Note: the PDK is modified. The flow below ran on IHP SG13G2 with a modified .lib file, in which the cells' delays, pin capacitances and power were randomly rescaled. The results are therefore not those of the original IHP SG13G2. The other PDK files (.lef, .gds, wire RC) are unchanged.

File: config.mk
export PLATFORM = ihp-sg13g2
export DESIGN_NAME = branch_direction_predictor_flat
export DESIGN_NICKNAME = d
export VERILOG_FILES = /design/src/rtl/branch_direction_predictor_pkg.sv /design/src/rtl/branch_direction_predictor_if.sv /design/src/rtl/branch_direction_predictor_pht.sv /design/src/rtl/branch_direction_predictor.sv /design/src/flat_wrapper.sv
export SDC_FILE = /design/constraint.sdc
export NUM_CORES = 1
export LEC_CHECK = 0
export BUFFER_PORTS_ARGS = -buffer_cell sg13g2_buf_2
export CORE_MARGIN = 20
export CORE_UTILIZATION = 45
export CTS_CLUSTER_DIAMETER = 100
export DETAILED_ROUTE_END_ITERATION = 16
export HOLD_SLACK_MARGIN = 0.06
export LIB_FILES = /design/modified/sg13g2_stdcell_typ_1p20V_25C.lib
export PLACE_DENSITY = 0.75
export SYNTH_ARGS = -nofsm -noshare
export SYNTH_HDL_FRONTEND = slang
export SYNTH_SLANG_ARGS = --single-unit
File: constraint.sdc
create_clock -name clk -period 16.1 [get_ports clk]
set_clock_uncertainty 0.05 [all_clocks]
set_input_delay 3.22 -clock clk [delete_from_list [all_inputs] [get_ports clk]]
set_output_delay 3.22 -clock clk [all_outputs]
set_load 0.005 [all_outputs]
File: src/rtl/branch_direction_predictor_pkg.sv
// Shared types and helpers for the branch direction predictor and its PHT.
package bp_pkg;

    localparam int PHT_W_IDX = 6;
    localparam int BP_W_STAT = 16;

    typedef enum logic [1:0] {
        SNT = 2'b00,
        WNT = 2'b01,
        WT  = 2'b10,
        ST  = 2'b11
    } ctr_e;

    // One in-flight prediction carried from Fetch through Decode to Execute.
    typedef struct packed {
        logic                 valid;
        logic                 pred_taken;
        logic [31:0]          pred_target;
        logic [PHT_W_IDX-1:0] idx;
        logic [31:0]          pc_plus4;
    } stage_rec_t;

    function automatic logic [1:0] sat_update(input logic [1:0] cnt, input logic taken);
        logic [1:0] res;
        if (taken) begin
            if (cnt == ST) res = ST;
            else           res = cnt + 2'd1;
        end else begin
            if (cnt == SNT) res = SNT;
            else            res = cnt - 2'd1;
        end
        return res;
    endfunction

endpackage

File: src/rtl/branch_direction_predictor_if.sv
// Fetch/Decode/Execute-side signal bundle of the branch direction predictor.
interface branch_direction_predictor_if #(parameter int W_STAT = 16);
    logic [31:0]       pcF;
    logic              btbHit;
    logic [31:0]       btbBTA;
    logic              stallD;
    logic              flushD;
    logic              flushE;
    logic              branchE;
    logic              branchTakenE;
    logic [31:0]       aluBranchAddress;
    logic [31:0]       pcNextPred;
    logic              predictTakenF;
    logic              branchPredictedE;
    logic              mispredictE;
    logic [31:0]       redirectPC;
    logic [W_STAT-1:0] brCount;
    logic [W_STAT-1:0] mispCount;

    modport master (
        output pcF, btbHit, btbBTA, stallD, flushD, flushE,
               branchE, branchTakenE, aluBranchAddress,
        input  pcNextPred, predictTakenF, branchPredictedE,
               mispredictE, redirectPC, brCount, mispCount
    );

    modport slave (
        input  pcF, btbHit, btbBTA, stallD, flushD, flushE,
               branchE, branchTakenE, aluBranchAddress,
        output pcNextPred, predictTakenF, branchPredictedE,
               mispredictE, redirectPC, brCount, mispCount
    );
endinterface

File: src/rtl/branch_direction_predictor_pht.sv
// Pattern history table: 2-bit saturating counters, combinational read, clocked update.
module branch_pht
    import bp_pkg::*;
#(
    parameter int W_IDX = PHT_W_IDX
) (
    input  logic             clk,
    input  logic             reset,
    input  logic [W_IDX-1:0] rd_idx_i,
    output logic             rd_pred_o,
    input  logic             we_i,
    input  logic [W_IDX-1:0] wr_idx_i,
    input  logic             wr_taken_i
);
    localparam int N_ENT = 1 << W_IDX;

    logic [1:0] pht_q [N_ENT];

    // Read returns the pre-write value; an update becomes visible next cycle.
    assign rd_pred_o = pht_q[rd_idx_i][1];

    // Counter array: weakly not-taken on reset, saturating update on resolve.
    always_ff @(posedge clk or posedge reset) begin
        if (reset) begin
            for (int i = 0; i < N_ENT; i++) begin
                pht_q[i] <= WNT;
            end
        end else if (we_i) begin
            pht_q[wr_idx_i] <= sat_update(pht_q[wr_idx_i], wr_taken_i);
        end
    end
endmodule

File: src/rtl/branch_direction_predictor.sv
// Direction predictor: PHT lookup in Fetch, D/E prediction pipeline, resolution and statistics.
module branch_direction_predictor
    import bp_pkg::*;
#(
    parameter int W_IDX  = PHT_W_IDX,
    parameter int W_STAT = BP_W_STAT
) (
    input  logic                         clk,
    input  logic                         reset,
    branch_direction_predictor_if.slave  bp
);
    logic [W_IDX-1:0]  idx_f_s;
    logic              pht_pred_s;
    logic              pred_taken_f_s;
    logic [31:0]       pc_plus4_f_s;
    stage_rec_t        rec_f_s;
    stage_rec_t        rec_d_q, rec_d_d;
    stage_rec_t        rec_e_q, rec_e_d;
    logic              resolve_s;
    logic              misp_s;
    logic [31:0]       redirect_s;
    logic [W_STAT-1:0] br_cnt_q, br_cnt_d;
    logic [W_STAT-1:0] misp_cnt_q, misp_cnt_d;

    assign idx_f_s        = bp.pcF[W_IDX+1:2];
    assign pc_plus4_f_s   = bp.pcF + 32'd4;
    assign pred_taken_f_s = bp.btbHit & pht_pred_s;
    assign resolve_s      = rec_e_q.valid & bp.branchE;

    branch_pht #(.W_IDX(W_IDX)) u_pht (
        .clk        (clk),
        .reset      (reset),
        .rd_idx_i   (idx_f_s),
        .rd_pred_o  (pht_pred_s),
        .we_i       (resolve_s),
        .wr_idx_i   (W_IDX'(rec_e_q.idx)),
        .wr_taken_i (bp.branchTakenE)
    );

    // Fetch-stage record handed to the Decode register.
    always_comb begin
        rec_f_s             = '0;
        rec_f_s.valid       = 1'b1;
        rec_f_s.pred_taken  = pred_taken_f_s;
        rec_f_s.pred_target = bp.btbBTA;
        rec_f_s.idx         = PHT_W_IDX'(idx_f_s);
        rec_f_s.pc_plus4    = pc_plus4_f_s;
    end

    // Resolution; a non-branch predicted taken is a BTB alias and falls through.
    always_comb begin
        misp_s     = 1'b0;
        redirect_s = 32'd0;
        if (rec_e_q.valid) begin
            if (bp.branchE) begin
                misp_s = (bp.branchTakenE != rec_e_q.pred_taken) |
                         (bp.branchTakenE & rec_e_q.pred_taken &
                          (bp.aluBranchAddress != rec_e_q.pred_target));
            end else begin
                misp_s = rec_e_q.pred_taken;
            end
        end else begin
            misp_s = 1'b0;
        end
        if (misp_s) begin
            redirect_s = (bp.branchE & bp.branchTakenE) ? bp.aluBranchAddress : rec_e_q.pc_plus4;
        end else begin
            redirect_s = 32'd0;
        end
    end

    // Pipeline next state; a mispredict squashes both stages ahead of stall/flush.
    always_comb begin
        rec_d_d = rec_d_q;
        rec_e_d = rec_e_q;
        if (misp_s || bp.flushD) begin
            rec_d_d.valid = 1'b0;
        end else if (bp.stallD) begin
            rec_d_d = rec_d_q;
        end else begin
            rec_d_d = rec_f_s;
        end
        if (misp_s || bp.flushE) begin
            rec_e_d.valid = 1'b0;
        end else begin
            rec_e_d = rec_d_q;
        end
    end

    // Saturating statistics next state.
    always_comb begin
        br_cnt_d   = br_cnt_q;
        misp_cnt_d = misp_cnt_q;
        if (resolve_s && (br_cnt_q != '1)) begin
            br_cnt_d = br_cnt_q + W_STAT'(1);
        end else begin
            br_cnt_d = br_cnt_q;
        end
        if (misp_s && (misp_cnt_q != '1)) begin
            misp_cnt_d = misp_cnt_q + W_STAT'(1);
        end else begin
            misp_cnt_d = misp_cnt_q;
        end
    end

    // Stage and statistics registers.
    always_ff @(posedge clk or posedge reset) begin
        if (reset) begin
            rec_d_q    <= '0;
            rec_e_q    <= '0;
            br_cnt_q   <= '0;
            misp_cnt_q <= '0;
        end else begin
            rec_d_q    <= rec_d_d;
            rec_e_q    <= rec_e_d;
            br_cnt_q   <= br_cnt_d;
            misp_cnt_q <= misp_cnt_d;
        end
    end

    assign bp.pcNextPred       = pred_taken_f_s ? bp.btbBTA : pc_plus4_f_s;
    assign bp.predictTakenF    = pred_taken_f_s;
    assign bp.branchPredictedE = rec_e_q.valid & rec_e_q.pred_taken;
    assign bp.mispredictE      = misp_s;
    assign bp.redirectPC       = redirect_s;
    assign bp.brCount          = br_cnt_q;
    assign bp.mispCount        = misp_cnt_q;
endmodule

File: src/flat_wrapper.sv
// flat-port wrapper written by rule: the top's interface ports become plain ports
module branch_direction_predictor_flat import bp_pkg::*;
#(
    parameter int W_IDX  = PHT_W_IDX,
    parameter int W_STAT = BP_W_STAT
)
  (clk, reset, bp_pcF, bp_btbHit, bp_btbBTA, bp_stallD, bp_flushD, bp_flushE, bp_branchE, bp_branchTakenE, bp_aluBranchAddress, bp_pcNextPred, bp_predictTakenF, bp_branchPredictedE, bp_mispredictE, bp_redirectPC, bp_brCount, bp_mispCount);
  branch_direction_predictor_if #(.W_STAT(W_STAT)) bp_i ();
  input  logic clk;
  input  logic reset;
  input wire logic [$bits(bp_i.pcF)-1:0] bp_pcF;
  input wire logic [$bits(bp_i.btbHit)-1:0] bp_btbHit;
  input wire logic [$bits(bp_i.btbBTA)-1:0] bp_btbBTA;
  input wire logic [$bits(bp_i.stallD)-1:0] bp_stallD;
  input wire logic [$bits(bp_i.flushD)-1:0] bp_flushD;
  input wire logic [$bits(bp_i.flushE)-1:0] bp_flushE;
  input wire logic [$bits(bp_i.branchE)-1:0] bp_branchE;
  input wire logic [$bits(bp_i.branchTakenE)-1:0] bp_branchTakenE;
  input wire logic [$bits(bp_i.aluBranchAddress)-1:0] bp_aluBranchAddress;
  output wire logic [$bits(bp_i.pcNextPred)-1:0] bp_pcNextPred;
  output wire logic [$bits(bp_i.predictTakenF)-1:0] bp_predictTakenF;
  output wire logic [$bits(bp_i.branchPredictedE)-1:0] bp_branchPredictedE;
  output wire logic [$bits(bp_i.mispredictE)-1:0] bp_mispredictE;
  output wire logic [$bits(bp_i.redirectPC)-1:0] bp_redirectPC;
  output wire logic [$bits(bp_i.brCount)-1:0] bp_brCount;
  output wire logic [$bits(bp_i.mispCount)-1:0] bp_mispCount;
  assign bp_i.pcF = bp_pcF;
  assign bp_i.btbHit = bp_btbHit;
  assign bp_i.btbBTA = bp_btbBTA;
  assign bp_i.stallD = bp_stallD;
  assign bp_i.flushD = bp_flushD;
  assign bp_i.flushE = bp_flushE;
  assign bp_i.branchE = bp_branchE;
  assign bp_i.branchTakenE = bp_branchTakenE;
  assign bp_i.aluBranchAddress = bp_aluBranchAddress;
  assign bp_pcNextPred = bp_i.pcNextPred;
  assign bp_predictTakenF = bp_i.predictTakenF;
  assign bp_branchPredictedE = bp_i.branchPredictedE;
  assign bp_mispredictE = bp_i.mispredictE;
  assign bp_redirectPC = bp_i.redirectPC;
  assign bp_brCount = bp_i.brCount;
  assign bp_mispCount = bp_i.mispCount;
  branch_direction_predictor #(.W_IDX(W_IDX), .W_STAT(W_STAT)) u_core (.clk(clk), .reset(reset), .bp(bp_i));
endmodule
File: ihp-sg13g2_excerpts/config.mk
# Excerpt of ihp-sg13g2/config.mk
# The design's config.mk overrides what is set with ?=.
export DONT_USE_CELLS += \
sg13g2_lgcp_1 \
sg13g2_sighold \
sg13g2_slgcp_1 \
sg13g2_dfrbp_2
export IO_PLACER_V ?= Metal2
export IO_PLACER_H ?= Metal3
export CORE_MARGIN ?= 17.5
export PLACE_DENSITY ?= 0.65
export MIN_ROUTING_LAYER    ?= Metal2
export MAX_ROUTING_LAYER    ?= Metal5
File: ihp-sg13g2_excerpts/tech.lef
# Excerpt of ihp-sg13g2/lef/sg13g2_tech.lef
LAYER Metal1
  TYPE ROUTING ;
  DIRECTION HORIZONTAL ;
  PITCH 0.42 ;
  WIDTH 0.16 ;
END Metal1
LAYER Metal2
  TYPE ROUTING ;
  DIRECTION VERTICAL ;
  PITCH 0.48 ;
  WIDTH 0.20 ;
END Metal2
LAYER Metal3
  TYPE ROUTING ;
  DIRECTION HORIZONTAL ;
  PITCH 0.42 ;
  WIDTH 0.20 ;
END Metal3
LAYER Metal4
  TYPE ROUTING ;
  DIRECTION VERTICAL ;
  PITCH 0.48 ;
  WIDTH 0.20 ;
END Metal4
LAYER Metal5
  TYPE ROUTING ;
  DIRECTION HORIZONTAL ;
  PITCH 0.42 ;
  WIDTH 0.20 ;
END Metal5
# Excerpt of ihp-sg13g2/lef/sg13g2_stdcell.lef
SITE CoreSite
  CLASS CORE ;
  SIZE 0.48 BY 3.78 ;
END CoreSite
File: ihp-sg13g2_excerpts/setRC.tcl
# Excerpt of ihp-sg13g2/setRC.tcl
# kohm/um and pF/um, for estimates until the routed wires are extracted.
set_layer_rc -layer Metal2 -resistance 2.53519E-03 -capacitance 1.69121E-04
set_layer_rc -layer Metal3 -resistance 1.54329E-03 -capacitance 1.82832E-04
set_layer_rc -layer Metal4 -resistance 6.31424E-04 -capacitance 1.66454E-04
set_layer_rc -layer Metal5 -resistance 6.84051E-04 -capacitance 8.57431E-05
set_wire_rc -signal -resistance 2.07259E-03 -capacitance 1.73072E-04
set_wire_rc -clock -resistance 2.48603E-03 -capacitance 1.44812E-04
File: ihp-sg13g2_excerpts/modified/cells.lib
/* modified .lib (not the original values) */
/* An excerpt, not the whole library; the values are the modified ones that the flow read. Cells:
   for some kinds of gate, the type with the most total area after synthesis of the first run. It
   also covers part of the worst setup path after synthesis of the first run. Some of that path's
   arcs have their delay table, with only the index points near the path's slews and loads. Where
   several tables fit an arc's edges, the slowest sets its delay; tables that set no delay on this
   path are left out. The other tables are samples, cut to their first index points. Other cells,
   attributes and tables are omitted. */
/* /design/modified/sg13g2_stdcell_typ_1p20V_25C.lib (modified) */
library (sg13g2_stdcell_typ_1p20V_25C) {
  delay_model : table_lookup;
  capacitive_load_unit (1,pf);
  leakage_power_unit : "1pW";
  time_unit : "1ns";
  voltage_unit : "1V";
  nom_voltage : 1.2;
  power_lut_template (POWER_7x7ds1) {
    variable_1 : input_transition_time;
    variable_2 : total_output_net_capacitance;
  }
  lu_table_template (TIMING_DELAY_7x7ds1) {
    variable_1 : input_net_transition;
    variable_2 : total_output_net_capacitance;
  }
  power_lut_template (passive_POWER_7x1ds1) {
    variable_1 : input_transition_time;
  }
  cell (sg13g2_a221oi_1) {
    area : 14.5152;
    cell_leakage_power : 285.719;
    pin (Y) {
      direction : "output";
      function : "!((A1*A2)+(B1*B2)+C1)";
      timing () {
        related_pin : "A1";
        timing_sense : negative_unate;
        timing_type : combinational;
        cell_rise (TIMING_DELAY_7x7ds1) {
          index_1 ("0.0186, 0.0966, 0.174");
          index_2 ("0.001, 0.0234");
          values ( \
            "0.0918394, 0.264321", \
            "0.116218, 0.290508", \
            "0.133137, 0.310248" \
          );
        }
      }
    }
    pin (A1) {
      direction : "input";
      capacitance : 0.00275889;
      rise_capacitance : 0.00273536;
      fall_capacitance : 0.00278242;
    }
    pin (A2) {
      direction : "input";
      capacitance : 0.0027923;
      rise_capacitance : 0.00283721;
      fall_capacitance : 0.0027474;
    }
    pin (B1) {
      direction : "input";
      capacitance : 0.00271981;
      rise_capacitance : 0.00271208;
      fall_capacitance : 0.00272755;
    }
    pin (B2) {
      direction : "input";
      capacitance : 0.00280915;
      rise_capacitance : 0.00286928;
      fall_capacitance : 0.00274902;
    }
    pin (C1) {
      direction : "input";
      capacitance : 0.00265599;
      rise_capacitance : 0.00272803;
      fall_capacitance : 0.00258394;
    }
  }
  cell (sg13g2_and2_1) {
    area : 9.072;
    cell_leakage_power : 264.211;
    pin (X) {
      direction : "output";
      function : "(A*B)";
    }
    pin (A) {
      direction : "input";
      capacitance : 0.00272054;
      rise_capacitance : 0.00272248;
      fall_capacitance : 0.00271859;
    }
    pin (B) {
      direction : "input";
      capacitance : 0.00271365;
      rise_capacitance : 0.00277077;
      fall_capacitance : 0.00265653;
    }
  }
  cell (sg13g2_and4_1) {
    area : 14.5152;
    pin (X) {
      direction : "output";
      function : "(A*B*C*D)";
      timing () {
        related_pin : "D";
        timing_sense : positive_unate;
        timing_type : combinational;
        cell_rise (TIMING_DELAY_7x7ds1) {
          index_1 ("0.0186, 0.0966, 0.174, 0.3294");
          index_2 ("0.001, 0.0234");
          values ( \
            "0.195537, 0.311521", \
            "0.234667, 0.351187", \
            "0.263406, 0.381391", \
            "0.30759, 0.42937" \
          );
        }
      }
    }
    pin (A) {
      direction : "input";
      capacitance : 0.00253565;
      rise_capacitance : 0.00252135;
      fall_capacitance : 0.00254996;
    }
    pin (B) {
      direction : "input";
      capacitance : 0.0026705;
      rise_capacitance : 0.00270738;
      fall_capacitance : 0.0026336;
    }
    pin (C) {
      direction : "input";
      capacitance : 0.00266557;
      rise_capacitance : 0.00271242;
      fall_capacitance : 0.00261873;
    }
    pin (D) {
      direction : "input";
      capacitance : 0.00267409;
      rise_capacitance : 0.00273104;
      fall_capacitance : 0.00261713;
    }
  }
  cell (sg13g2_buf_1) {
    area : 7.2576;
    cell_leakage_power : 159.96;
    pin (X) {
      direction : "output";
      function : "A";
    }
    pin (A) {
      direction : "input";
      capacitance : 0.00201442;
      rise_capacitance : 0.00204053;
      fall_capacitance : 0.0019883;
    }
  }
  cell (sg13g2_buf_4) {
    area : 14.5152;
    pin (X) {
      direction : "output";
      function : "A";
      timing () {
        related_pin : "A";
        timing_sense : positive_unate;
        timing_type : combinational;
        cell_fall (TIMING_DELAY_7x7ds1) {
          index_1 ("0.0186, 0.0966, 0.174, 0.3294");
          index_2 ("0.001, 0.0936, 0.156");
          values ( \
            "0.0580735, 0.117781, 0.150715", \
            "0.0928559, 0.153501, 0.186581", \
            "0.115808, 0.178394, 0.211444", \
            "0.148469, 0.215559, 0.248724" \
          );
        }
      }
    }
    pin (A) {
      direction : "input";
      capacitance : 0.00329491;
      rise_capacitance : 0.00343469;
      fall_capacitance : 0.00315515;
    }
  }
  cell (sg13g2_dfrbpq_1) {
    area : 48.9888;
    cell_leakage_power : 678.986;
    pin (Q) {
      direction : "output";
      function : "IQ";
      timing () {
        related_pin : "CLK";
        timing_sense : non_unate;
        timing_type : rising_edge;
        cell_rise (TIMING_DELAY_7x7ds1) {
          index_1 ("0.0186, 0.0966");
          index_2 ("0.001, 0.0234, 0.039");
          values ( \
            "0.134428, 0.190538, 0.22779", \
            "0.166739, 0.223344, 0.260695" \
          );
        }
      }
    }
    pin (CLK) {
      direction : "input";
      capacitance : 0.00252041;
      rise_capacitance : 0.00270211;
      fall_capacitance : 0.00230842;
      internal_power () {
        rise_power (passive_POWER_7x1ds1) {
          index_1 ("0.0186, 0.0966");
          values ( \
            "0.00762229, 0.00735574" \
          );
        }
      }
    }
    pin (D) {
      direction : "input";
      capacitance : 0.00129185;
      rise_capacitance : 0.00128267;
      fall_capacitance : 0.00130105;
    }
    pin (RESET_B) {
      direction : "input";
      capacitance : 0.00462886;
      rise_capacitance : 0.0046379;
      fall_capacitance : 0.00462133;
    }
    ff (IQ,IQN) {
      clear : "RESET_B'";
      clocked_on : "CLK";
      next_state : "D";
    }
  }
  cell (sg13g2_inv_1) {
    area : 5.4432;
    cell_leakage_power : 139.237;
    pin (Y) {
      direction : "output";
      function : "!(A)";
      timing () {
        related_pin : "A";
        timing_sense : negative_unate;
        timing_type : combinational;
        cell_rise (TIMING_DELAY_7x7ds1) {
          index_1 ("0.0186, 0.0966");
          index_2 ("0.001, 0.0234");
          values ( \
            "0.0273511, 0.112913", \
            "0.0529784, 0.169414" \
          );
        }
      }
    }
    pin (A) {
      direction : "input";
      capacitance : 0.00240866;
      rise_capacitance : 0.00245213;
      fall_capacitance : 0.0023652;
    }
  }
  cell (sg13g2_mux2_1) {
    area : 18.144;
    cell_leakage_power : 386.752;
    pin (X) {
      direction : "output";
      function : "(!S*A0)+(S*A1)";
      timing () {
        related_pin : "A1";
        timing_sense : positive_unate;
        timing_type : combinational;
        cell_fall (TIMING_DELAY_7x7ds1) {
          index_1 ("0.0186, 0.0966");
          index_2 ("0.001, 0.0234, 0.039");
          values ( \
            "0.136761, 0.242193, 0.295092", \
            "0.181432, 0.288256, 0.34143" \
          );
        }
      }
      internal_power () {
        related_pin : "S";
        rise_power (POWER_7x7ds1) {
          index_1 ("0.0186, 0.0966");
          index_2 ("0.001, 0.0234");
          values ( \
            "0.00744295, 0.00775504", \
            "0.00736805, 0.00766432" \
          );
        }
      }
    }
    pin (A0) {
      direction : "input";
      capacitance : 0.00266933;
      rise_capacitance : 0.00271009;
      fall_capacitance : 0.00262856;
    }
    pin (A1) {
      direction : "input";
      capacitance : 0.00276923;
      rise_capacitance : 0.00280982;
      fall_capacitance : 0.00272863;
    }
    pin (S) {
      direction : "input";
      capacitance : 0.0048483;
      rise_capacitance : 0.00489273;
      fall_capacitance : 0.00480387;
    }
  }
  cell (sg13g2_nand2_1) {
    area : 7.2576;
    cell_leakage_power : 131.618;
    pin (Y) {
      direction : "output";
      function : "!(A*B)";
    }
    pin (A) {
      direction : "input";
      capacitance : 0.00277049;
      rise_capacitance : 0.00281053;
      fall_capacitance : 0.00273045;
    }
    pin (B) {
      direction : "input";
      capacitance : 0.002859;
      rise_capacitance : 0.00297219;
      fall_capacitance : 0.00274579;
    }
  }
  cell (sg13g2_nand4_1) {
    area : 10.8864;
    pin (Y) {
      direction : "output";
      function : "!(A*B*C*D)";
      timing () {
        related_pin : "D";
        timing_sense : negative_unate;
        timing_type : combinational;
        cell_fall (TIMING_DELAY_7x7ds1) {
          index_1 ("0.0186, 0.0966");
          index_2 ("0.001, 0.0234");
          values ( \
            "0.128582, 0.40438", \
            "0.168631, 0.449477" \
          );
        }
      }
    }
    pin (A) {
      direction : "input";
      capacitance : 0.00275619;
      rise_capacitance : 0.00278637;
      fall_capacitance : 0.002726;
    }
    pin (B) {
      direction : "input";
      capacitance : 0.00288993;
      rise_capacitance : 0.0029827;
      fall_capacitance : 0.00279714;
    }
    pin (C) {
      direction : "input";
      capacitance : 0.00290791;
      rise_capacitance : 0.00301288;
      fall_capacitance : 0.00280293;
    }
    pin (D) {
      direction : "input";
      capacitance : 0.00287937;
      rise_capacitance : 0.00299642;
      fall_capacitance : 0.00276232;
    }
  }
  cell (sg13g2_nor3_1) {
    area : 9.072;
    cell_leakage_power : 156.889;
    pin (Y) {
      direction : "output";
      function : "!(A+B+C)";
      internal_power () {
        related_pin : "C";
        rise_power (POWER_7x7ds1) {
          index_1 ("0.0186, 0.0966");
          index_2 ("0.001, 0.0234");
          values ( \
            "0.00280423, 0.0031127", \
            "0.00267679, 0.00291017" \
          );
        }
      }
    }
    pin (A) {
      direction : "input";
      capacitance : 0.00328197;
      rise_capacitance : 0.00323744;
      fall_capacitance : 0.00332648;
    }
    pin (B) {
      direction : "input";
      capacitance : 0.00329426;
      rise_capacitance : 0.00328379;
      fall_capacitance : 0.00330475;
    }
    pin (C) {
      direction : "input";
      capacitance : 0.00315965;
      rise_capacitance : 0.00324404;
      fall_capacitance : 0.00307526;
    }
  }
  cell (sg13g2_nor4_2) {
    area : 21.7728;
    pin (Y) {
      direction : "output";
      function : "!(A+B+C+D)";
      timing () {
        related_pin : "B";
        timing_sense : negative_unate;
        timing_type : combinational;
        cell_rise (TIMING_DELAY_7x7ds1) {
          index_1 ("0.0186, 0.0966");
          index_2 ("0.001, 0.0468, 0.078");
          values ( \
            "0.137259, 0.49176, 0.729783", \
            "0.169986, 0.526201, 0.7647" \
          );
        }
      }
    }
    pin (A) {
      direction : "input";
      capacitance : 0.00627718;
      rise_capacitance : 0.00620466;
      fall_capacitance : 0.00634969;
    }
    pin (B) {
      direction : "input";
      capacitance : 0.0062317;
      rise_capacitance : 0.00621279;
      fall_capacitance : 0.00625061;
    }
    pin (C) {
      direction : "input";
      capacitance : 0.00618255;
      rise_capacitance : 0.00621316;
      fall_capacitance : 0.00615193;
    }
    pin (D) {
      direction : "input";
      capacitance : 0.00603203;
      rise_capacitance : 0.00623336;
      fall_capacitance : 0.00583069;
    }
  }
  cell (sg13g2_o21ai_1) {
    area : 9.072;
    cell_leakage_power : 203.89;
    pin (Y) {
      direction : "output";
      function : "!((A1+A2)*B1)";
      timing () {
        related_pin : "A1";
        timing_sense : negative_unate;
        timing_type : combinational;
        cell_rise (TIMING_DELAY_7x7ds1) {
          index_1 ("0.0186, 0.0966, 0.174");
          index_2 ("0.001, 0.0234, 0.039");
          values ( \
            "0.0701836, 0.234808, 0.347533", \
            "0.100116, 0.268834, 0.381856", \
            "0.119578, 0.297953, 0.411389" \
          );
        }
      }
    }
    pin (A1) {
      direction : "input";
      capacitance : 0.0032704;
      rise_capacitance : 0.00336025;
      fall_capacitance : 0.00318055;
    }
    pin (A2) {
      direction : "input";
      capacitance : 0.00324038;
      rise_capacitance : 0.00342171;
      fall_capacitance : 0.00305905;
    }
    pin (B1) {
      direction : "input";
      capacitance : 0.00311334;
      rise_capacitance : 0.00320063;
      fall_capacitance : 0.00302605;
    }
  }
  cell (sg13g2_or2_1) {
    area : 9.072;
    cell_leakage_power : 199.917;
    pin (X) {
      direction : "output";
      function : "(A+B)";
      timing () {
        related_pin : "A";
        timing_sense : positive_unate;
        timing_type : combinational;
        cell_rise (TIMING_DELAY_7x7ds1) {
          index_1 ("0.0186, 0.0966");
          index_2 ("0.001, 0.0234, 0.039");
          values ( \
            "0.0580577, 0.126011, 0.170747", \
            "0.0963363, 0.164829, 0.209619" \
          );
        }
      }
    }
    pin (A) {
      direction : "input";
      capacitance : 0.00214781;
      rise_capacitance : 0.00213959;
      fall_capacitance : 0.00215603;
    }
    pin (B) {
      direction : "input";
      capacitance : 0.00199849;
      rise_capacitance : 0.0020436;
      fall_capacitance : 0.00195338;
    }
  }
  cell (sg13g2_xnor2_1) {
    area : 14.5152;
    cell_leakage_power : 381.743;
    pin (Y) {
      direction : "output";
      function : "!(A^B)";
      timing () {
        related_pin : "B";
        timing_sense : positive_unate;
        timing_type : combinational;
        when : "A";
        cell_fall (TIMING_DELAY_7x7ds1) {
          index_1 ("0.0966, 0.174");
          index_2 ("0.001, 0.0234, 0.039");
          values ( \
            "0.0966809, 0.183788, 0.243161", \
            "0.116016, 0.204198, 0.263551" \
          );
        }
      }
    }
    pin (A) {
      direction : "input";
      capacitance : 0.00539692;
      rise_capacitance : 0.00542878;
      fall_capacitance : 0.00536506;
    }
    pin (B) {
      direction : "input";
      capacitance : 0.00488478;
      rise_capacitance : 0.00490523;
      fall_capacitance : 0.00486433;
    }
  }
}
The following results are with the modified .lib, not the original.
# Yosys cells after proc, flatten, opt, wreduce, memory -nomap -nowiden
# Index checks and enable logic that the tools add are counted.
# word_totals
reg_bits,304
word_cells,129
latch_bits,0
output_inout_bits,99
mem_bits_ro,0
ram_bits,0
n_memories,0
# op_classes
n_bitwise,11
reduce_logical,7
magnitude_cmp,3
n_addsub,5
n_eq_ne,6
mul,0
n_div,0
muxes,21
n_shift,0
# ops
op,count
bitwise mux 128 bit,1
two-way mux 32 bit,3
two-way mux 72 bit,1
adder 16 x 1 -> 16 bit (second input constant),2
adder 32 x 3 -> 32 bit (second input constant),1
!= test 16 bit (second input constant),2
!= test 32 bit,1
binary-select mux 2 bit (select 6 bit),2
two-way mux 2 bit,9
greater-or-equal comparator 7 bit (second input constant),2
NOT 6 -> 7 bit,2
demux 2 bit (select 6 bit),1
less-than comparator 7 x 1 -> 1 bit (second input constant),1
bitwise AND 1 bit,6
two-way mux 1 bit,4
logical AND 1 bit,3
adder 2 x 1 -> 2 bit (second input constant),1
== test 2 bit (second input constant),1
logical NOT 2 bit,1
logical OR 1 bit,2
!= test 2 x 1 -> 1 bit (second input constant),1
NOT 1 bit,2
AND reduction 2 bit,1
subtractor 2 x 1 -> 2 bit (second input constant),1
2 further kinds,2

# Depth between registers and ports, before layout
# Gate-level depths: netlist of the first run.
# logic_depth
ltp_word,9
mapped_depth,13
mapped_depth_nobuf,8

# Cells and area by module
# From an unflattened synthesis of the first run, not the netlist that was laid out.
# hier_totals
cells_unflattened,1589
hier_area_um2,30559.2
# modules_own_cells
mod,area_each_um2,instances,cells_per_inst,seq_area_each_um2
branch_direction_predictor,15700.0,1,740,8622.0
branch_pht,14859.2,1,849,6270.6

# Worst setup path before layout of the first run
# OpenSTA, ideal clock, no wires.
# synth_path
kind,in2out
start,in bp_pcF[5]
end,out bp_pcNextPred[23]
slack_ns,7.798
cell_stages,11
required_ns,12.830
arrival_time_ns,5.032
path_cell_list,buf_16 and4_1 buf_8 nand4_1 buf_4 nor4_2 and4_1 buf_8 nand4_1 xnor2_1 mux2_1
# synth_via
elab_chain_cells,6
# synth_rtl
element,line,rtl
from (decl),flat_wrapper.sv:11,input wire logic [$bits(bp_i.pcF)-1:0] bp_pcF;
NOT 6 -> 7 bit (implied by the code),branch_direction_predictor_pht.sv:20,assign rd_pred_o = pht_q[rd_idx_i][1];
binary-select mux 2 bit (select 6 bit),branch_direction_predictor_pht.sv:20,
two-way mux 2 bit (implied by the code) (2 in series),branch_direction_predictor_pht.sv:20,
bitwise AND 1 bit,branch_direction_predictor.sv:27,assign pred_taken_f_s = bp.btbHit & pht_pred_s;
two-way mux 32 bit *,branch_direction_predictor.sv:121,assign bp.pcNextPred = pred_taken_f_s ? bp.btbBTA : pc_plus4_f_s;
to (decl),flat_wrapper.sv:20,output wire logic [$bits(bp_i.pcNextPred)-1:0] bp_pcNextPred;
# Every way passes the cells marked *; elsewhere a longest branch is shown, timed or not. The select of a mux whose other input is x is not followed.

# Worst setup path in the final report of the first run
# layout_path
start,in bp_pcF[2]
end,out bp_pcNextPred[15]
# Same word-level chain as after synthesis.

# Cells and area after synthesis of the first run, for the excerpt's cell types
# synth_cells_by_type
cell,count,total_area_um2
dfrbpq_1,304,14892.6
mux2_1,194,3519.9
nor3_1,166,1506.0
nand2_1,197,1429.7
buf_1,164,1190.2
xnor2_1,65,943.5
o21ai_1,102,925.3
or2_1,77,698.5
a221oi_1,47,682.2
and2_1,34,308.4
nand4_1,22,239.5
inv_1,41,223.2
buf_4,10,145.2
and4_1,7,101.6
nor4_2,1,21.8
types not in the excerpt (17),550,6385.2
total,1981,33212.9

# Worst setup path after synthesis of the first run, arc by arc
# OpenSTA, ideal clock, no wires.
# synth_launch
kind,in2out
input_arrival_ns,3.2200
# synth_path_arcs
cell,arc,edge_in_out,in_slew_ns,fanout,load_cap_pF,cell_delay_ns
buf_16,A->X,rise->rise,0.0000,9,0.0288,0.0488
and4_1,D->X,rise->rise,0.0189,1,0.0078,0.2306
buf_8,A->X,rise->rise,0.0797,4,0.0140,0.0843
nand4_1,D->Y,rise->fall,0.0218,1,0.0032,0.1568
buf_4,A->X,fall->fall,0.1173,3,0.0142,0.1077
nor4_2,B->Y,fall->rise,0.0275,6,0.0191,0.2813
and4_1,D->X,rise->rise,0.2980,1,0.0078,0.3351
buf_8,A->X,rise->rise,0.0838,5,0.0168,0.0872
nand4_1,D->Y,rise->fall,0.0232,1,0.0049,0.1786
xnor2_1,B->Y,fall->fall,0.1438,2,0.0055,0.1259
mux2_1,A1->X,fall->fall,0.0527,1,0.0050,0.1752
# synth_capture
arrival_time_ns,5.0316
required_ns,12.8300
slack_ns,7.7984

The following results are with the modified .lib, not the original.
==> results.py, run 1 <==
metrics = {
    "global_route": {
        "antenna_found_initial": 0,
        "wire_length_of_the_first_global_routing_pass_mm": 119,
        "overflow": 0,
        "groute.usage.overall": 0.102,
        "vias_in_the_first_global_route": 16000,
        "pin_count_of_the_biggest_net_entering_global_routing": 9,
    },
    "logic_synthesis": {
        "synth-main-ff-cell": "dfrbpq_1",
        "synthTopCellsByArea": "dfrbpq_1 45%, mux2_1 11%, nor3_1 4.5%",
        "synth_cell_type_count": 32,
        "ff_latch_count_synth": 304,
        "cell_area_after_synthesis_mm2": 0.0332,
        "postSynthAreaPerCell_um2": 16.8,
        "synth.largest_area_cell": "dfrbpq_1",
        "yosys_warnings": 1,
        "cell_count_after_synthesis": 1981,
        "cell_with_the_most_instances_after_synthesis": "dfrbpq_1",
        "post_synth_top_cells": "304 x dfrbpq_1, 197 x nand2_1, 194 x mux2_1",
        "synth_largest_type_area_fraction": 0.448,
        "mappedNetlistNets": 2085,
        "proportion_of_synthesized_chip_area_in_sequential_cells": 0.448,
    },
    "layout": {
        "final.fill_count": 3957,
        "area_growth_pct": 11.0,
        "layout_cell_share_with_drive_strength_beyond_1": 0.113,
        "postLayoutCoreUtil": 0.507,
        "insertedDiodeCount": 0,
        "finalNetCount": 2349,
    },
    "timing": {
        "transition_time_at_the_pin_with_the_least_slew_margin_ns": 1.35,
        "final.setup.worst_slack_ns": 6.79,
        "hold_viol": 0,
        "finalSetupTns_ns": 0,
        "layout_worst_path_cycle_share": 0.578,
        "timing.final.crit_period_ns": 9.31,
        "setup_repair_after_global_routing_missed_its_margin": "no",
        "timing.fmax_mhz": 107,
        "maxSlewHeadroom": 0.463,
        "setup_viol_count_final": 0,
        "drv_fanout": 0,
        "slew_viol_final": 0,
    },
    "cts": {
        "htree_levels": 3,
        "tritoncts": "done",
        "cts_hold_buffers": 0,
        "clock_tree.root_cell": "buf_8",
        "clockBufferDepth": 3,
        "postCtsSetupRepairBufs": 0,
        "clock_buffer_count_from_cts": 47,
        "clock-sinks": 304,
        "clk_latency_ns": 0.28,
        "clk_transition_reported_paths_ns": 0.02,
        "post_cts_resize_count": 0,
    },
    "worst_setup_path": {
        "timing.critical_path.from_type": "primary input",
        "cp.arrival_ns": 6.04,
        "critical_path_class": "in2out",
        "max_stage_delay_ns": 0.43,
        "crit_slowest_cell": "mux4_1",
        "critical_path.max_fanout": 8,
        "timing.critical_path.required_ns": 12.83,
        "end_kind": "primary output",
        "cells_along_the_critical_path": "buf_2 > buf_1 > buf_1 > mux4_1 > nand2_1 > nand3_1 > o21ai_1 > a22oi_1 > a21oi_1 > buf_1 > buf_1 > buf_1 > mux2_1 > buf_2",
        "worst_path_most_repeated_cell": "buf_1",
    },
    "placed_design": {
        "globalplace.congestion": 0.618,
        "half_perimeter_wire_length_of_the_detailed_placement_result_mm": 62.6,
        "buffer_ports.inserted": 202,
        "preCtsSetupSlack_ns": 6.82,
    },
    "hold_path": {
        "hold_path.class": "reg2reg",
    },
    "run_status": {
        "status": "complete, no violations",
    },
    "floorplanning": {
        "floorplan.initialDensity": 0.456,
        "core_ar_mm2": 0.0728,
        "die-area_mm2": 0.0971,
        "tapCellCount": 0,
        "row_count": 71,
        "die_extent_in_y_um": 312,
        "die_w_um": 312,
        "num_io_pins": 203,
    },
    "routing": {
        "totalWireLength_mm": 78.6,
        "drc": 0,
        "route.detailed.wl_per_inst_um": 35.0,
        "detail-route-antenna-nets": 0,
        "drt_iter0_markers": 1313,
        "routed-via-count": 16400,
        "firstDrtPassIters": 5,
        "drt-vias-per-instance": 7.28,
    },
    "power": {
        "p_per_area_mw_per_mm2": 51.4,
        "static-leakage-power_nw": 4680,
        "vdd_ir_drop_max_mv": 1.98,
    },
    "flow_run": {
        "max-cap-violations": 0,
    },
}
==> final cells by class <==
cell class / instances / area (um^2) / area share
Multi-Input combinational cell: 1400 / 16100 / 0.436
Sequential cell: 304 / 14900 / 0.404
Timing Repair Buffer: 451 / 3640 / 0.0987
Clock buffer: 49 / 2030 / 0.0550
Inverter: 41 / 223 / 0.00605
==> flip-flops by register name, summed over array words and instances, names as in the netlist <==
name	cells
u_core.bp.brCount	16
u_core.bp.mispCount	16
u_core.rec_d_q	72
u_core.rec_e_q	72
u_core.u_pht.pht_q	128
==> placed cells by master (no fill, tap or decap), drive strengths merged, types with 40 or more instances in the layout <==
cell type  Yosys  final
xnor2         65     65
nor2          81     81
dfrbpq       304    304
nand2        198    198
inv           41     41
mux2         194    194
a22oi         40     40
or2           77     77
nand2b        67     67
a21oi         70     70
o21ai        102    102
buf          236    500
nor3         166    166
a221oi        47     47
nor4          69     69
==> worst paths after layout <==
check | start | to | slack [ns] | depth (start not counted)
worst min-delay path | u_core.bp.mispCount[3] | u_core.bp.mispCount[3] | 0.20 | 1
worst max register to register | u_core.rec_e_q[62] | u_core.rec_e_q[52] | 12.02 | 14
worst min register to register | u_core.bp.mispCount[3] | u_core.bp.mispCount[3] | 0.20 | 1
max in group asynchronous | reset | u_core.rec_d_q[6] | 11.35 | 9
min in group asynchronous | reset | u_core.u_pht.pht_q[20] | 3.21 | 2
worst max-delay path | bp_pcF[2] | bp_pcNextPred[15] | 6.79 | 14
==> where the power goes <==
group          total, W  switching [W]  internal [W]
Clock          0.000529       0.000208      0.000317
Sequential     0.000906      0.0000727      0.000833
Combinational  0.000461       0.000287      0.000174
==> kinds of logic after synthesis <==
kind of cell,count (synthesis),share of synthesized area
xor+xnor,89,0.0389
compound gates,265,0.0829
flops,304,0.448
simple gates,822,0.222
mux,224,0.140
buf+inv,277,0.0671
==> through the flow <==
step                area (um^2)  instances  power, W  hold slack, ns
detailed placement        34800       2196   0.00136           0.197
floorplan                 33200       1981   0.00121           0.185
CTS                       36900       2245   0.00188           0.204
global route              36900       2245   0.00197           0.216
finish                    36900       2245   0.00190           0.201
global placement          34800       2196   0.00134           0.189
==> routing by layer <==
| metal | global-route usage | share of wire | wire length (um) |
|---|---|---|---|
| Metal4 | 0.00772 | 0.070 | 5510 |
| Metal2 | 0.245 | 0.47 | 37000 |
| Metal5 | 0 | 0.0012 | 93 |
| Metal3 | 0.165 | 0.46 | 36000 |
==> worst max-delay path: cells and delay by family <==
kind            cells  cell delay [ns]
mux                 2             0.73
buf+inv             7             1.40
compound gates      3             0.45
simple gates        2             0.23
Note: power is estimated with default switching activity, not from simulation.
==> run 2: changes to the inputs <==
ABC_AREA = 1   (was unset)
PLACE_DENSITY = 0.76   (was 0.75)
clock period = 8.9 ns   (was 16.1 ns; I/O delays follow)
The following results are with the modified .lib, not the original.
==> results.py, run 2 <==
metrics = {
    "placed_design": {
        "preCtsSetupSlack_ns": 0.905,
        "buffer_ports.inserted": 202,
        "half_perimeter_wire_length_of_the_detailed_placement_result_mm": 48.5,
        "globalplace.congestion": 0.536,
    },
    "routing": {
        "totalWireLength_mm": 62.5,
        "metal3_length_mm": 29.1,
        "drc": 0,
        "route.detailed.wl_per_inst_um": 29.7,
        "drt-vias-per-instance": 6.40,
        "metal4_length_mm": 3.46,
        "routed-via-count": 13500,
        "drt_iter0_markers": 845,
        "detail-route-antenna-nets": 0,
        "wirelength_metal2_mm": 29.8,
        "firstDrtPassIters": 5,
    },
    "logic_synthesis": {
        "proportion_of_synthesized_chip_area_in_sequential_cells": 0.546,
        "cell_count_after_synthesis": 1776,
        "postSynthAreaPerCell_um2": 15.4,
        "mappedNetlistNets": 1880,
        "synth_largest_type_area_fraction": 0.546,
        "synth-main-ff-cell": "dfrbpq_1",
        "synth_cell_type_count": 30,
        "post_synth_top_cells": "433 x nor2_1, 309 x a21oi_1, 304 x dfrbpq_1",
        "yosys_warnings": 1,
        "cell_with_the_most_instances_after_synthesis": "nor2_1",
        "synthTopCellsByArea": "dfrbpq_1 55%, nor2_1 12%, a21oi_1 10%",
        "synth.largest_area_cell": "dfrbpq_1",
        "cell_area_after_synthesis_mm2": 0.0273,
        "ff_latch_count_synth": 304,
    },
    "timing": {
        "layout_worst_path_cycle_share": 0.902,
        "finalSetupTns_ns": 0,
        "timing.final.crit_period_ns": 8.03,
        "setup_repair_after_global_routing_missed_its_margin": "no",
        "hold_viol": 0,
        "maxSlewHeadroom": 0.684,
        "setup_viol_count_final": 0,
        "drv_fanout": 0,
        "slew_viol_final": 0,
        "transition_time_at_the_pin_with_the_least_slew_margin_ns": 0.792,
        "timing.fmax_mhz": 125,
        "final.setup.worst_slack_ns": 0.871,
    },
    "layout": {
        "finalNetCount": 2212,
        "max_flop_register": "u_core.u_pht.pht_q",
        "area_growth_pct": 16.2,
        "mostFrequentLayoutCell": "nor2_1",
        "final.fill_count": 3319,
        "insertedDiodeCount": 0,
        "layout_cell_share_with_drive_strength_beyond_1": 0.124,
        "mostFrequentLayoutCells": "433 x nor2_1, 309 x a21oi_1, 304 x dfrbpq_1",
        "largest_register_ff_count": 128,
        "largest_registers": "u_core.u_pht.pht_q: 128 flops, u_core.rec_d_q: 72 flops, u_core.rec_e_q: 72 flops",
    },
    "worst_setup_path": {
        "worstReg2RegEnd": "u_core.u_pht.pht_q[31]",
        "timing.critical_path.from_type": "primary input",
        "reg2reg_depth": 16,
        "cp.arrival_ns": 6.20,
        "launch_point_of_the_critical_path": "bp_pcF[3]",
        "critical_path.max_fanout": 4,
        "worst_path_most_repeated_cell": "nor3_2",
        "timing.critical_path.max_delay_family": "simple AND/OR/NAND/NOR gates",
        "crit_slowest_cell": "nand3_1",
        "cells_along_the_critical_path": "buf_2 > nand2_2 > nor3_2 > nand3_1 > nor3_2 > nand3_1 > nor3_2 > nand3_1 > nor3_2 > nand3_1 > nor3_2 > nand3_1 > buf_1 > nor3_2 > nand3_1 > nor3_2 > xnor2_1 > a21oi_1 > buf_2",
        "r2r_start": "u_core.rec_e_q[33]",
        "timing.critical_path.required_ns": 7.07,
        "critical_path_class": "in2out",
        "max_stage_delay_ns": 0.43,
        "end_kind": "primary output",
        "cp_num_buf_inv": 3,
        "timing.reg2reg.setup_slack_ns": 5.27,
    },
    "run_status": {
        "status": "complete, no violations",
    },
    "global_route": {
        "antenna_found_initial": 0,
        "groute.usage.overall": 0.0979,
        "pin_count_of_the_biggest_net_entering_global_routing": 9,
        "vias_in_the_first_global_route": 13500,
        "wire_length_of_the_first_global_routing_pass_mm": 94.6,
        "overflow": 0,
    },
    "floorplanning": {
        "die_w_um": 286,
        "tapCellCount": 0,
        "row_count": 64,
        "core_ar_mm2": 0.0595,
        "num_io_pins": 203,
        "die_extent_in_y_um": 286,
        "die-area_mm2": 0.0819,
        "floorplan.initialDensity": 0.459,
    },
    "cts": {
        "clock_buffer_count_from_cts": 47,
        "clk_transition_reported_paths_ns": 0.02,
        "postCtsSetupRepairBufs": 0,
        "post_cts_resize_count": 0,
        "clock-sinks": 304,
        "tritoncts": "done",
        "clockBufferDepth": 3,
        "clk_latency_ns": 0.28,
        "clock_tree.root_cell": "buf_8",
        "htree_levels": 3,
        "cts_hold_buffers": 0,
    },
    "power": {
        "p_per_area_mw_per_mm2": 92.3,
        "static-leakage-power_nw": 3590,
        "vdd_ir_drop_max_mv": 0.918,
    },
    "hold_path": {
        "hp-start": "u_core.bp.mispCount[12]",
        "hold_path.class": "reg2reg",
        "worst_case_hold_path_end_point": "u_core.bp.mispCount[12]",
        "hold_depth": 1,
    },
    "flow_run": {
        "max-cap-violations": 0,
    },
}
## run 2: cell count changes in the layout (fill, tap and decap cells not counted), sizes merged, moves of 22 or more
cell	delta
buf	-83
inv	+138
mux4	-30
nand2b	-59
nand2	-102
nor2	+352
a21oi	+239
mux2	-181
nor4	-50
nor3	-142
or2	-75
and2	-22
a221oi	-40
nand3b	-31
## run 2: power by group
| group | total [W] | internal [W] | switching [W] |
|---|---|---|---|
| logic | 0.000448 | 0.000160 | 0.000288 |
| clock network | 0.000939 | 0.000573 | 0.000363 |
| registers | 0.00154 | 0.00145 | 0.0000837 |
| total | 0.00292 | 0.00219 | 0.000735 |
## run 2: worst max-delay path by stage
stage	endpoint	slack (ns)	cells past startpoint
after global placement	bp_pcNextPred[30]	1.02	19
after CTS	bp_pcNextPred[31]	0.89	19
final	bp_pcNextPred[31]	0.87	19
after global routing	bp_pcNextPred[31]	0.38	19
after detailed placement	bp_pcNextPred[31]	0.90	19
after floorplan	u_core.bp.brCount[0]	0.84	1
## run 2: kinds of logic after synthesis
| kind of cell | after synthesis | synth area share |
|---|---|---|
| AO/OA/AOI/OAI | 458 | 0.157 |
| buffers and inverters | 264 | 0.0599 |
| flip-flops | 304 | 0.546 |
| XOR/XNOR | 67 | 0.0357 |
| AND/OR/NAND/NOR | 670 | 0.193 |
| multiplexers | 13 | 0.00865 |
## run 2: area by class of cell
cell class / count / area [um^2] / area share
Multi-Input combinational cell: 1208 / 10800 / 0.339
Sequential cell: 304 / 14900 / 0.470
Inverter: 179 / 978 / 0.0309
Timing Repair Buffer: 368 / 3040 / 0.0959
Clock buffer: 49 / 2030 / 0.0640
## run 2: metrics by stage
| step | instances | hold slack, ns | utilization | cell area (um^2) | total power, W |
|---|---|---|---|---|---|
| 4_1_cts | 2108 | 0.204 | 0.533 | 31700 | 0.00292 |
| 3_3_place_gp | 2059 | 0.192 | 0.499 | 29700 | 0.00196 |
| 6_report | 2108 | 0.201 | 0.533 | 31700 | 0.00292 |
| 5_1_grt | 2108 | 0.214 | 0.533 | 31700 | 0.00305 |
| 3_5_place_dp | 2059 | 0.199 | 0.499 | 29700 | 0.00198 |
| 2_1_floorplan | 1776 | 0.188 | - | 27300 | 0.00182 |
## run 2: per-layer routing
layer / GRT usage / part of all wire
Metal5: 0 / 0.0036
Metal4: 0.00343 / 0.055
Metal3: 0.163 / 0.46
Metal2: 0.233 / 0.48
==> run 3: changes to the inputs <==
ABC_AREA = unset   (was 1)
PLACE_DENSITY = unset   (was 0.76)
The following results are with the modified .lib, not the original.
==> results.py, run 3 (synthesis gave the netlist of run 1 again) <==
metrics = {
    "run_status": {
        "status": "complete, no violations",
    },
    "cts": {
        "clk_latency_ns": 0.29,
        "post_cts_resize_count": 0,
        "tritoncts": "done",
        "clock_tree.root_cell": "buf_8",
        "htree_levels": 3,
        "clk_transition_reported_paths_ns": 0.02,
        "cts_hold_buffers": 0,
        "clock-sinks": 304,
        "clock_buffer_count_from_cts": 47,
        "postCtsSetupRepairBufs": 0,
        "clockBufferDepth": 3,
    },
    "power": {
        "power.switching_w": 0.00100,
        "vdd_ir_drop_max_mv": 1.96,
        "internal_power_w": 0.00240,
        "pwr-share-seq": 0.481,
        "p_per_area_mw_per_mm2": 92.4,
        "static-leakage-power_nw": 4640,
        "clock_power_share": 0.279,
        "power_switching_share": 0.294,
        "combPwrFrac": 0.240,
    },
    "layout": {
        "finalNetCount": 2345,
        "insertedDiodeCount": 0,
        "max_flop_register": "u_core.u_pht.pht_q",
        "area_growth_pct": 10.9,
        "mostFrequentLayoutCell": "dfrbpq_1",
        "mostFrequentLayoutCells": "304 x dfrbpq_1, 245 x buf_1, 202 x buf_2",
        "final.fill_count": 4107,
        "largest_registers": "u_core.u_pht.pht_q: 128 flops, u_core.rec_d_q: 72 flops, u_core.rec_e_q: 72 flops",
        "layout_cell_share_with_drive_strength_beyond_1": 0.113,
        "post-route-cell-area_mm2": 0.0368,
        "postLayoutCoreUtil": 0.506,
        "largest_register_ff_count": 128,
    },
    "global_route": {
        "antenna_found_initial": 0,
        "groute.usage.overall": 0.0998,
        "vias_in_the_first_global_route": 15900,
        "pin_count_of_the_biggest_net_entering_global_routing": 9,
        "wire_length_of_the_first_global_routing_pass_mm": 116,
        "overflow": 0,
    },
    "routing": {
        "drt-vias-per-instance": 7.09,
        "detail-route-antenna-nets": 0,
        "firstDrtPassIters": 4,
        "drc": 0,
        "route.detailed.wl_per_inst_um": 34.1,
        "drt_iter0_markers": 1148,
        "routed-via-count": 15900,
        "totalWireLength_mm": 76.5,
    },
    "timing": {
        "finalSetupTns_ns": 0,
        "timing.fmax_mhz": 157,
        "slew_viol_final": 0,
        "timing.final.crit_period_ns": 6.38,
        "layout_worst_path_cycle_share": 0.716,
        "whs_ns": 0.195,
        "transition_time_at_the_pin_with_the_least_slew_margin_ns": 1.25,
        "maxSlewHeadroom": 0.500,
        "setup_repair_after_global_routing_missed_its_margin": "no",
        "hold_viol": 0,
        "drv_fanout": 0,
        "setup_viol_count_final": 0,
    },
    "placed_design": {
        "half_perimeter_wire_length_of_the_detailed_placement_result_mm": 60.8,
        "globalplace.congestion": 0.578,
        "place_area_mm2": 0.0348,
        "buffer_ports.inserted": 202,
    },
    "floorplanning": {
        "die_extent_in_y_um": 312,
        "row_count": 71,
        "floorplan.initialDensity": 0.456,
        "die-area_mm2": 0.0971,
        "tapCellCount": 0,
        "die_w_um": 312,
        "core_ar_mm2": 0.0728,
        "num_io_pins": 203,
    },
    "worst_setup_path": {
        "critical_path.max_fanout": 8,
        "end_kind": "primary output",
        "timing.critical_path.from_type": "primary input",
        "timing.critical_path.required_ns": 7.07,
        "critical_path_class": "in2out",
        "cp.arrival_ns": 4.55,
    },
    "hold_path": {
        "hold_path.class": "reg2reg",
    },
    "flow_run": {
        "max-cap-violations": 0,
    },
}
run 3: cell types whose count changed in the layout (fill, tap and decap cells not counted), sizes merged, moves of 22 or more:
cell    before  now
nor2       433   81
a21oi      309   70
mux2        13  194
nor3        24  166
inv        179   41
nand2       96  198
buf        417  496
or2          2   77
nand2b       8   67
nor4        19   69
a221oi       7   47
nand3b       1   32
mux4         0   30
and2        12   34
run 3: stage by stage:
step                std cells  total power [W]  setup slack (ns)
floorplan                1981          0.00218             0.835
global placement         2192          0.00243              2.52
detailed placement       2192          0.00244              2.50
CTS                      2241          0.00339              2.49
global route             2241          0.00355              2.30
finish                   2241          0.00340              2.52
run 3: layer usage:
metal   up-vias  track usage  routed length, um
Metal1     7737            -                  -
Metal2     7554        0.235              36400
Metal3      597        0.165              35700
Metal4        9      0.00632               4400
Metal5        -            0                 27
run 3: path summary, 6_finish.rpt:
path / cells after the start / to / slack, ns / start
worst max-delay path: 13 / bp_pcNextPred[7] / 2.52 / bp_pcF[2]
worst min-delay path: 1 / u_core.bp.mispCount[12] / 0.19 / u_core.bp.mispCount[12]
worst max register to register: 13 / u_core.u_pht.pht_q[13] / 5.49 / u_core.rec_e_q[33]
worst min register to register: 1 / u_core.bp.mispCount[12] / 0.19 / u_core.bp.mispCount[12]
max in group asynchronous: 9 / u_core.rec_e_q[48] / 5.55 / reset
min in group asynchronous: 2 / u_core.bp.mispCount[13] / 1.89 / reset
run 3: area by class of cell:
type,instances,area [um^2],share of cell area
Multi-Input combinational cell,1400,16100,0.437
Sequential cell,304,14900,0.404
Timing Repair Buffer,447,3610,0.0980
Clock buffer,49,2030,0.0550
Inverter,41,223,0.00606
run 3: critical path, cell delays in order:
cell	delay, ns
buf_2	0.06
buf_1	0.23
buf_1	0.29
mux4_1	0.41
nand2_1	0.08
nand3_1	0.14
o21ai_1	0.08
a22oi_1	0.08
a21oi_1	0.49
buf_1	0.28
buf_1	0.23
mux2_1	0.31
buf_2	0.09
run 3: power by group through the flow:
stage | clock, W | combinational [W] | sequential, W
after floorplan | 0 | 0.000574 | 0.00161
after global placement | 0 | 0.000787 | 0.00164
after detailed placement | 0 | 0.000798 | 0.00165
after CTS | 0.000952 | 0.000804 | 0.00164
after global routing | 0.00100 | 0.000890 | 0.00166
final | 0.000949 | 0.000817 | 0.00164
